`src/rtl/permutation_round_ctrl.sv`:
```
// Round sequencer for the permutation datapath: FIRST loads external state, ROUND iterates to ROUND_LAST, DONE pulses.
// Latency N+1 cycles from accepted start to done_o; new requests are accepted only while ready_o is high, never queued.
module permutation_round_ctrl #(
  parameter int ROUND_W    = 4,
  parameter int PA_START   = 0,
  parameter int PB_START   = 6,
  parameter int ROUND_LAST = 11
) (
  input  logic               clock_i,
  input  logic               reset_i,
  input  logic               start_i,
  input  logic               mode_i,
  output logic               ready_o,
  output logic [ROUND_W-1:0] round_o,
  output logic               sel_init_o,
  output logic               en_reg_o,
  output logic               last_o,
  output logic               done_o
);

  typedef enum logic [1:0] {
    S_IDLE  = 2'd0,
    S_FIRST = 2'd1,
    S_ROUND = 2'd2,
    S_DONE  = 2'd3
  } state_t;

  localparam logic [ROUND_W-1:0] LP_PA_START   = ROUND_W'(PA_START);
  localparam logic [ROUND_W-1:0] LP_PB_START   = ROUND_W'(PB_START);
  localparam logic [ROUND_W-1:0] LP_ROUND_LAST = ROUND_W'(ROUND_LAST);
  localparam logic [ROUND_W-1:0] LP_ONE        = ROUND_W'(1);

  state_t             r_state;
  state_t             w_state_nxt;
  logic [ROUND_W-1:0] r_round;
  logic [ROUND_W-1:0] w_round_nxt;
  logic               w_at_last;

  assign w_at_last = (r_round == LP_ROUND_LAST);

  always_ff @(posedge clock_i) begin
    if (reset_i) begin
      r_state <= S_IDLE;
      r_round <= '0;
    end else begin
      r_state <= w_state_nxt;
      r_round <= w_round_nxt;
    end
  end

  always_comb begin
    w_state_nxt = r_state;
    w_round_nxt = r_round;
    ready_o     = 1'b0;
    sel_init_o  = 1'b0;
    en_reg_o    = 1'b0;
    done_o      = 1'b0;
    case (r_state)
      S_IDLE: begin
        ready_o = 1'b1;
        // mode_i is captured only here, so later changes cannot disturb a running permutation
        if (start_i) begin
          w_round_nxt = mode_i ? LP_PB_START : LP_PA_START;
          w_state_nxt = S_FIRST;
        end
      end
      S_FIRST: begin
        en_reg_o    = 1'b1;
        sel_init_o  = 1'b1;
        w_round_nxt = r_round + LP_ONE;
        w_state_nxt = S_ROUND;
      end
      S_ROUND: begin
        en_reg_o = 1'b1;
        if (w_at_last) begin
          w_state_nxt = S_DONE;
        end else begin
          w_round_nxt = r_round + LP_ONE;
        end
      end
      S_DONE: begin
        done_o      = 1'b1;
        w_state_nxt = S_IDLE;
      end
      default: begin
        w_state_nxt = S_IDLE;
      end
    endcase
  end

  assign round_o = r_round;
  assign last_o  = ((r_state == S_FIRST) || (r_state == S_ROUND)) && w_at_last;

endmodule

```
`config.mk`:
```
export PLATFORM = ihp-sg13g2
export DESIGN_NAME = permutation_round_ctrl
export DESIGN_NICKNAME = d
export VERILOG_FILES = /design/src/rtl/permutation_round_ctrl.sv
export SDC_FILE = /design/constraint.sdc
export NUM_CORES = 1
export LEC_CHECK = 0
export ABC_AREA = 1
export BUFFER_PORTS_ARGS = -buffer_cell sg13g2_buf_1
export CORE_AREA = 18 18 81 84
export DETAILED_ROUTE_END_ITERATION = 7
export DIE_AREA = 0 0 99 102
export GPL_TIMING_DRIVEN = 0
export SLEW_MARGIN = 20
export SYNTH_ARGS = -nofsm -noshare
export SYNTH_HDL_FRONTEND = slang
export SYNTH_SLANG_ARGS = --single-unit
```
`constraint.sdc`:
```
create_clock -name clock_i -period 1.4 [get_ports clock_i]
set_input_delay 0 -clock clock_i [delete_from_list [all_inputs] [get_ports clock_i]]
set_output_delay 0 -clock clock_i [all_outputs]
set_load 0.02 [all_outputs]
```
# After elaboration in Yosys (flattened, before gate mapping)
# Index checks and enable logic that the tools add are counted.
dict set report totals {
  mem_count 0
  romBits 0
  elab_cells 28
  latchBits 0
  regBits 6
  output_inout_bits 9
  mem_bits_rw 0
  inputBits 4
}
dict set report classes {
  shifts 0
  add_sub_neg 1
  mul 0
  div 0
  reduce_logical 7
  n_mux 11
  order_cmp 0
  n_eq_ne 7
  n_bitwise 0
}
# operator count
set op_table {}
lappend op_table {{$pmux 4 s3} 1}
lappend op_table {{$mux 4} 2}
lappend op_table {{$pmux 2 s4} 1}
lappend op_table {{$ne 2x2->1 const B} 3}
lappend op_table {{$add 4x1->4 const B} 1}
lappend op_table {{$eq 2x2->1 const B} 2}
lappend op_table {{$eq 4x4->1 const B} 1}
lappend op_table {{$mux 1} 4}
lappend op_table {{$mux 2} 2}
lappend op_table {{$mux 3} 1}
lappend op_table {{$reduce_and 3->1} 1}
lappend op_table {{$reduce_bool 3->1} 1}
lappend op_table {{$eq 2x1->1 const B} 1}
lappend op_table {{$logic_not 2->1} 1}
lappend op_table {{$reduce_and 2->1} 1}
lappend op_table {{$reduce_or 2->1} 1}
lappend op_table {{$logic_and 1x1->1} 1}
lappend op_table {{$logic_or 1x1->1} 1}

# Depth between registers and ports, before layout
# Gate-level depths: netlist of the first run.
dict set report logic_depth {
  depth_word 3
  mapped_depth 7
  depth_no_buf 7
}

# Worst setup path before layout of the first run
# OpenSTA, ideal clock, no wires.
dict set report synth_timing {
  kind {reg-to-reg}
  start {reg r_state[0]}
  end {reg r_round[1] (netlist: round_o[1])}
  n_path_buf 0
  required_ns 1.282
  arrival_ns 0.786
  setup_ns 0.118
  synth_period_minus_slack_ns 0.905
  stages_incl_launch_ff 7
  slack_ns 0.495
  path_cell_list {dfrbpq_1 -> xor2_1 -> inv_2 -> nand2_2 -> nand2_1 -> nor2_1 -> nor2_1}
}
dict set report synth_between {
  elab_chain_cells 3
  word_cells_on_any_way 8
  cone_classes {eq/ne (4); mux (1); reduce/logical (3)}
}
# element line_no
set synth_lines {}
lappend synth_lines {{start: declaration} 33} ;# state_t r_state;
lappend synth_lines {{start signal: assignment} 46} ;# r_state <= w_state_nxt;
lappend synth_lines {{$eq 2x2->1 (tied with other cells)} 58} ;# case (r_state)
lappend synth_lines {{$ne 2x2->1 (no source line) or $reduce_bool 3->1 (tied branches)} --}
lappend synth_lines {{$reduce_and 3->1 (no source line)} --}
lappend synth_lines {{end signal: assignment} 47} ;# r_round <= w_round_nxt;
lappend synth_lines {{end: declaration} 35} ;# logic [ROUND_W-1:0] r_round;
# Several ways; a longest one is shown, not always the timed one.
# A chain may end at the register's enable or synchronous reset.

# Worst setup path in the final report of the first run
dict set report layout_timing {
  start {reg r_state[0]}
  end {out last_o}
}
dict set report layout_between {
  elab_chain_cells 3
  word_cells_on_any_way 4
  cone_classes {eq/ne (2); reduce/logical (2)}
}
# element line_no
set layout_lines {}
lappend layout_lines {{$eq 2x1->1 or $eq 2x2->1 (tied branches)} 92} ;# assign last_o = ((r_state == S_FIRST) || (r_state == S_ROUND)) && w_at_last;
lappend layout_lines {{$logic_or 1x1->1 (*)} 92}
lappend layout_lines {{$logic_and 1x1->1 (*)} 92}
lappend layout_lines {{end: declaration} 17} ;# output logic last_o,
# Every way passes the cells marked *; elsewhere a longest branch is shown, timed or not.

==> flow_summary.toml, run 1 <==
[detailed_routing]
drt-vias-per-instance = 4.91
routedWlPerCell_um = 17.7
first_pass_iters = 4
vias = 393
totalWireLength_mm = 1.41
post-route-drc-count = 0
drt_iter0_markers = 19
ant_nets = 0

[cts]
clk_latency_ps = 140
cts-root-buf = "buf_2"
cts_buffers = 3
post-cts-setup-buffers = 0
holdBufCountCts = 0
path_clk_slew_ps = 40
ctsResizeCount = 0
cts_tree = "done"
clockBufferDepth = 2
htree_num_levels = 1
cts.sinks = 6

[timing]
setup_viol = 0
relSlewSlack_pct = 91.6
rsz0062_at_grt = "false"
fmax_mhz = 1050
postLayoutSetupSlackWorst_ps = 448
finalClockSkew_ps = 5.20
min_period_ps = 952
final.period_utilization_pct = 68.0
drv_fanout = 0
max_slew.worst_pin.slew_ps = 212
drv_slew = 0
setup-tns-final_ps = 0
hold_viol_final = 0

[power]
p_leak_nw = 194
finalPower_w = 0.000543
power.density_mw_per_mm2 = 608
irDropWorstVdd_uv = 3420

[logic_synthesis]
synth_common_cells = "nand2_1, nor2_1, inv_1"
synth_area_leader_cell = "dfrbpq_1"
yosysMostFrequentCell = "nand2_1"
synth_seq_cells = 6
syn_avg_cell_area_um2 = 12.4
yosys-top-cells-area = "dfrbpq_1, nand2_1, nor2_1"
ys_dominant_reg_cell = "dfrbpq_1"
synth.distinct_cells = 17
yosysSeqAreaShare_pct = 39.6
synthCells = 60
ys_warn_count = 1
yosysTopAreaCellShare_pct = 39.6
syn_area_um2 = 742

[floorplan]
io_pins = 13
row_count = 17
die_area_mm2 = 0.0101
taps = 0
die_x_um = 99
start_util_pct = 18.5
die_y_um = 102
core_mm2 = 0.00401

[status]
status = "complete, no violations"

[place]
port_buffers = 12
place.gp.congestion = 0.479
dp_slack_ps = 492
hpwl_mm = 1.20

[critical_path]
cp_num_buf_inv = 2
start_kind = "flip-flop"
required_ps = 1400
worstPathArrival_ps = 950
worst_path_max_delay_cell = "dfrbpq_1"
cp-end-kind = "output pin"
max_stage_delay_ps = 250
crit_type = "reg2out"
crit_family = "flip-flops"
worstPathCellList = "xor2_1 -> inv_2 -> nor2_1 -> buf_1"
path_max_fanout = 7

[global_route]
grt_pass1_vias = 433
grt_usage_pct = 2.39
grt_max_degree = 8
gr-total-overflow = 0
grt_pass1_wl_mm = 2.54
antenna_found_initial = 0

[cells_and_area]
drive_gt1_share_pct = 13.8
antenna_cells = 0
syn2layout_area_growth_pct = 20.3
layout.nets = 86

[job]
drv_cap = 0

[worst_hold_path]
min_path_type = "in2reg"
## flip-flops by register name, summed over array words and instances (netlist names)
register / count
round_o: 4
r_state: 2
## worst reg2reg max path, delay by kind of cell, from the launching register on
family / cells / stage delay, ps
buf+inv: 1 / 120
xor+xnor: 1 / 240
simple gates: 4 / 210
flops: 1 / 250
## layout by cell type (no fill, tap or decap)
master / instances
a21oi_2: 1
buf_1: 12
buf_2: 3
dfrbpq_1: 6
inv_1: 7
inv_2: 1
nand2_1: 14
nand2_2: 2
nand2b_1: 1
nand3_1: 5
nor2_1: 10
nor2_2: 3
nor2b_1: 2
nor2b_2: 1
nor3_1: 1
nor4_1: 1
o21ai_1: 2
tiehi: 6
xor2_1: 2
## routing by layer
metal   vias up  global-route usage, %  routed length [µm]
Metal2      166                   6.35                 726
Metal1      223                      -                   -
Metal4        0                      0                  26
Metal3        4                   3.49                 660
Metal5        -                      0                   0
## per-stage QoR
stage	hold WS [ps]	util (%)	cells	cell area (µm²)
after floorplan	57.9	-	65	778
after global placement	172	21.6	77	865
after detailed placement	182	21.6	77	865
after CTS	24.2	22.3	80	893
after global routing	32.3	22.3	80	893
final	26.5	22.3	80	893
## power by group
part / total [W] / switching [W] / internal (W)
logic: 0.000167 / 0.000106 / 0.0000608
registers: 0.000296 / 0.0000235 / 0.000272
clock network: 0.0000807 / 0.0000385 / 0.0000421
total: 0.000543 / 0.000168 / 0.000375
## final timing paths
check	cells after the start	to	start	slack, ps
max	4	last_o	r_state[0]$_SDFFE_PP0P_	450
min	2	r_state[1]$_SDFFE_PP0P_	reset_i	30
max reg2reg	6	round_o[1]$_SDFFE_PP0P_	r_state[0]$_SDFFE_PP0P_	470
min reg2reg	2	round_o[0]$_SDFFE_PP0P_	round_o[0]$_SDFFE_PP0P_	360
## cell type report
| cell class | count | area (µm²) |
|---|---|---|
| fillers | 301 | 3120 |
| multi-input cells | 45 | 396 |
| flip-flops and latches | 6 | 294 |
| tie cells | 6 | 43.5 |
| clock buffers | 3 | 27.2 |
| repair buffers | 12 | 87.1 |
| inverters | 8 | 45.4 |
## cells by family (layout without fill, tap and decap cells)
family,count (synthesis),count (layout),share of synthesized area (%)
xor gates and xnor gates,2,2,3.91
DFF,6,6,39.6
AOI/OAI and AO/OA,3,3,4.40
buffers and inverters,8,23,6.11
other,1,6,0.978
and+or+nand+nor,40,40,45.0
No activity file was read; power rests on OpenSTA's default activity.
==> run 2, diff against run 1 <==
==> constraint.sdc (replaced) <==
create_clock -name clock_i -period 0.8 [get_ports clock_i]
set_input_delay 0 -clock clock_i [delete_from_list [all_inputs] [get_ports clock_i]]
set_output_delay 0 -clock clock_i [all_outputs]
set_load 0.02 [all_outputs]
==> flow_summary.toml, run 2 (same netlist as run 1, synthesis figures left out) <==
[timing]
drv_fanout = 0
hold_viol_final = 0
min_period_ps = 806
fmax_mhz = 1240
drv_slew = 0
max_slew.worst_pin.slew_ps = 128
rsz0062_at_grt = "true"
setup_viol = 3
finalClockSkew_ps = 1.35
relSlewSlack_pct = 94.9
postLayoutSetupSlackWorst_ps = -6.18
final.period_utilization_pct = 101

[critical_path]
reg2reg_depth = 5
r2r-end = "round_o[0]$_SDFFE_PP0P_"
cp_num_buf_inv = 1
timing.rr.start = "r_state[0]$_SDFFE_PP0P_"
worst_path_max_delay_cell = "dfrbpq_2"
start_kind = "flip-flop"
crit_type = "reg2reg"
r2r_slack_ps = -6
max_stage_delay_ps = 200
path_max_fanout = 4
cp-end-kind = "flip-flop"
required_ps = 830
worstPathArrival_ps = 840
worstPathCellList = "buf_1 -> o21ai_1 -> nor2b_2 -> nand3_1 -> nand2_1"
crit_family = "simple AND/OR/NAND/NOR gates"

[detailed_routing]
drt-vias-per-instance = 4.79
totalWireLength_mm = 1.52
post-route-drc-count = 0
ant_nets = 0
drt_iter0_markers = 21
vias = 426
routedWlPerCell_um = 17.1
first_pass_iters = 4

[power]
p_leak_nw = 188
power.density_mw_per_mm2 = 1040
irDropWorstVdd_uv = 3670

[global_route]
gr-total-overflow = 0
grt_max_degree = 6
grt_pass1_vias = 444
antenna_found_initial = 0
grt_pass1_wl_mm = 2.56
grt_usage_pct = 2.43

[job]
drv_cap = 0

[status]
status = "complete, but fails checks"
failed_checks = "negative setup slack"

[cells_and_area]
drive_gt1_share_pct = 25.8
largest_reg_flops = 4
layout.nets = 94
fin_cells = 89
layout_common_cells = "buf_1, nand2_1, nor2_1, buf_2"
final_common_cell = "buf_1"
antenna_cells = 0
syn2layout_area_growth_pct = 32.8
final_area_um2 = 985

[cts]
path_clk_slew_ps = 40
cts_buffers = 3
clockBufferDepth = 2
cts_tree = "done"
clk_latency_ps = 150
cts-root-buf = "buf_2"
cts.sinks = 6
htree_num_levels = 1

[place]
port_buffers = 12
place.gp.congestion = 0.477
place_inst = 77
hpwl_mm = 1.18
place_area_um2 = 869

[floorplan]
taps = 0
die_area_mm2 = 0.0101
start_util_pct = 18.5
die_y_um = 102
die_x_um = 99
core_mm2 = 0.00401
io_pins = 13
row_count = 17

[worst_hold_path]
min_path_type = "in2reg"
min-delay-start = "reset_i"
hold_path_end = "r_state[1]$_SDFFE_PP0P_"
hold_depth = 2
## run 2: cell types whose count changed in the layout (fill, tap and decap cells not counted)
cell / delta
nand2_1: -2
buf_2: +4
buf_1: +5
nor2b_2: +1
inv_1: -1
dfrbpq_2: +4
inv_2: +1
nand2_2: +2
dfrbpq_1: -4
nor2b_1: -1
## run 2: worst max-delay path by stage
stage / start / endpoint / cells after the start
4_1_cts: round_o[2]$_SDFFE_PP0P_ / round_o[0]$_SDFFE_PP0P_ / 7
2_1_floorplan: r_state[0]$_SDFFE_PP0P_ / round_o[1]$_SDFFE_PP0P_ / 6
3_5_place_dp: round_o[0]$_SDFFE_PP0P_ / round_o[1]$_SDFFE_PP0P_ / 6
5_1_grt: r_state[0]$_SDFFE_PP0P_ / round_o[2]$_SDFFE_PP0P_ / 5
3_3_place_gp: round_o[0]$_SDFFE_PP0P_ / round_o[0]$_SDFFE_PP0P_ / 6
6_report: r_state[0]$_SDFFE_PP0P_ / round_o[0]$_SDFFE_PP0P_ / 5
## run 2: repair_timing
item                                   4_1_cts  5_1_grt
gates resized for setup                      6        3
setup endpoints to repair                    5        6
endpoints found under the hold margin        0        0
pin swaps                                    4        2
hold buffers                                 0        0
setup buffers                                6        2
## run 2: metrics by stage
stage | setup WS [ps] | setup TNS [ps] | power, W | utilization (%) | hold WS, ps
after detailed placement | -98.4 | -355 | 0.000815 | 21.7 | 180
after global placement | -72.9 | -248 | 0.000810 | 21.7 | 170
after CTS | 4.66 | 0 | 0.00102 | 24.0 | 15.2
after floorplan | -73.3 | -239 | 0.000733 | - | 57.9
final | -6.18 | -15.2 | 0.00103 | 24.6 | 17.6
after global routing | -85.9 | -344 | 0.00110 | 24.6 | 31.4
## run 2: area by class of cell
cell class,instances,area [µm²]
fill,304,3020
multi-input combinational,45,406
sequential,6,301
timing repair buffer,20,152
inverter,8,47.2
tie,6,43.5
clock buffer,4,34.5
## run 2: where the power goes
| part | internal [W] | total [W] | switching (W) |
|---|---|---|---|
| sequential | 0.000483 | 0.000514 | 0.0000314 |
| clock | 0.0000878 | 0.000166 | 0.0000777 |
| combinational | 0.000135 | 0.000345 | 0.000211 |
## run 2: layer usage
metal	GRT usage, %	up-vias	wire, µm
Metal5	0	-	0
Metal4	0	0	17
Metal3	4.09	4	782
Metal2	5.78	182	724
Metal1	-	240	-
==> run 3, diff against run 2 <==
--- a/config.mk
+++ b/config.mk
@@ -5,7 +5,6 @@
 export SDC_FILE = /design/constraint.sdc
 export NUM_CORES = 1
 export LEC_CHECK = 0
-export ABC_AREA = 1
 export BUFFER_PORTS_ARGS = -buffer_cell sg13g2_buf_1
 export CORE_AREA = 18 18 81 84
 export DETAILED_ROUTE_END_ITERATION = 7
==> constraint.sdc (replaced) <==
create_clock -name clock_i -period 0.9 [get_ports clock_i]
set_input_delay 0 -clock clock_i [delete_from_list [all_inputs] [get_ports clock_i]]
set_output_delay 0 -clock clock_i [all_outputs]
set_load 0.02 [all_outputs]
==> flow_summary.toml, run 3 <==
[timing]
setup_viol = 0
min_period_ps = 889
hold_viol_final = 0
rsz0062_at_grt = "true"
drv_slew = 0
finalHoldWorstSlack_ps = 55.7
fmax_mhz = 1120
final.period_utilization_pct = 98.8
relSlewSlack_pct = 92.5
postLayoutSetupSlackWorst_ps = 11.0
drv_fanout = 0
finalClockSkew_ps = 5.01
max_slew.worst_pin.slew_ps = 188

[cells_and_area]
layout.nets = 83
largest_reg_flops = 4
final_area_um2 = 963
drive_gt1_share_pct = 20.8
layout_common_cells = "buf_1, nor2_1, tiehi, dfrbpq_2"
fillers = 298
final_common_cell = "buf_1"
multiInputGateArea_um2 = 397
syn2layout_area_growth_pct = 40.1
fin_cells = 77
seqCellArea_um2 = 303
antenna_cells = 0

[power]
internal_power_w = 0.000594
finalPower_w = 0.000832
power_frac_comb_pct = 31.2
p_sw_share_pct = 28.6
power.density_mw_per_mm2 = 864
p_leak_nw = 190
seq_power_share_pct = 53.8
irDropWorstVdd_uv = 2550
p_clk_share_pct = 15.0
switching_power_w = 0.000238

[floorplan]
core_mm2 = 0.00401
taps = 0
die_area_mm2 = 0.0101
die_x_um = 99
start_util_pct = 17.1
die_y_um = 102
io_pins = 13
row_count = 17

[global_route]
grt_usage_pct = 2.13
grt_pass1_wl_mm = 2.20
grt_max_degree = 9
antenna_found_initial = 0
gr-total-overflow = 0
grt_pass1_vias = 353

[detailed_routing]
routedWlPerCell_um = 21.2
totalWireLength_mm = 1.64
post-route-drc-count = 0
drt_iter0_markers = 21
vias = 401
drt-vias-per-instance = 5.21
ant_nets = 0
first_pass_iters = 4

[cts]
htree_num_levels = 1
holdBufCountCts = 0
cts.sinks = 6
cts_tree = "done"
clockBufferDepth = 2
clk_latency_ps = 150
cts-root-buf = "buf_2"
cts_buffers = 3
path_clk_slew_ps = 40

[worst_hold_path]
min_path_type = "in2reg"

[logic_synthesis]
ys_dominant_reg_cell = "dfrbpq_1"
yosys-top-cells-area = "dfrbpq_1, a21oi_1, nor2_1"
ys_warn_count = 1
yosysTopAreaCellShare_pct = 42.7
synth_area_leader_cell = "dfrbpq_1"
synth_common_cells = "dfrbpq_1, nor2_1, a21oi_1"
yosysSeqAreaShare_pct = 42.7
synthCells = 45
syn_avg_cell_area_um2 = 15.3
synth.distinct_cells = 21
synth_seq_cells = 6
syn_area_um2 = 688

[place]
hpwl_mm = 1.16
port_buffers = 12
dp_slack_ps = -54.8
place_inst = 62
place.gp.congestion = 0.470
place_area_um2 = 811

[critical_path]
path_max_fanout = 5
start_kind = "flip-flop"
worstPathArrival_ps = 910
required_ps = 920
crit_type = "reg2reg"
r2r_slack_ps = 10
cp-end-kind = "flip-flop"

[status]
status = "complete, no violations"

[job]
drv_cap = 0
[run 3: changes by cell type after synthesis, sizes merged, moves of 2 or more]
cell,change
and2,+2
nor2,-7
and4,+2
xnor2,+2
or2,+2
nand3,-2
a21oi,+4
inv,-6
nand2,-16
[run 3: worst max-delay path, cell delays in order, from the launching register on]
cell and delay, ps:
dfrbpq_2 210, xnor2_1 160, buf_1 120, nor4_2 140, o21ai_1 70, a21oi_1 70
[run 3: cells by family (layout without fill, tap and decap cells)]
family,Yosys count,after routing,synth area share [%]
flip-flops,6,6,42.7
AND/OR/NAND/NOR,22,22,30.3
other,1,6,1.06
AO/OA/AOI/OAI,10,10,14.5
multiplexers,1,1,2.64
XOR/XNOR,3,3,6.33
buffers and inverters,2,29,2.37
[run 3: metal layers]
| layer | routed length (µm) | up-vias | part of all wire, % | track usage, % |
|---|---|---|---|---|
| Metal1 | - | 221 | - | - |
| Metal2 | 933 | 174 | 57 | 5.03 |
| Metal3 | 676 | 6 | 41 | 3.60 |
| Metal4 | 26 | 0 | 1.6 | 0 |
| Metal5 | 0 | - | 0 | 0 |
[run 3: repair_timing]
action / in CTS / in global routing
gates resized for setup: 3 / 8
setup buffers: 1 / 11
endpoints found under the hold margin: 0 / 0
pin swaps: 1 / 4
endpoints found under the setup margin: 4 / 5
[run 3: worst paths after layout]
| kind | startpoint | endpoint | cells past startpoint |
|---|---|---|---|
| setup / recovery | r_state[1]$_SDFFE_PP0P_ | round_o[3]$_SDFFE_PP0P_ | 5 |
| hold / removal | start_i | r_state[0]$_SDFFE_PP0P_ | 3 |
| setup reg to reg | r_state[1]$_SDFFE_PP0P_ | round_o[3]$_SDFFE_PP0P_ | 5 |
| hold reg to reg | r_state[0]$_SDFFE_PP0P_ | r_state[0]$_SDFFE_PP0P_ | 1 |
[run 3: layout make-up]
| cell class | instances | area share (%) |
|---|---|---|
| Inverter | 2 | 1.69 |
| Multi-Input combinational cell | 36 | 41.2 |
| Tie cell | 6 | 4.52 |
| Timing Repair Buffer | 24 | 18.3 |
| Clock buffer | 3 | 2.82 |
| Sequential cell | 6 | 31.5 |
[run 3: power groups by stage]
stage,logic (W),registers [W],clock network [W]
floorplan,0.000129,0.000460,0
global placement,0.000196,0.000451,0
detailed placement,0.000199,0.000453,0
CTS,0.000204,0.000453,0.000129
global route,0.000287,0.000451,0.000144
finish,0.000260,0.000447,0.000125
[run 3: metrics by stage]
step	utilization (%)	TNS, ps
6_report	24.0	0
5_1_grt	24.0	-130
4_1_cts	21.3	0
3_5_place_dp	20.2	-73.3
3_3_place_gp	20.2	-26.1
2_1_floorplan	-	0
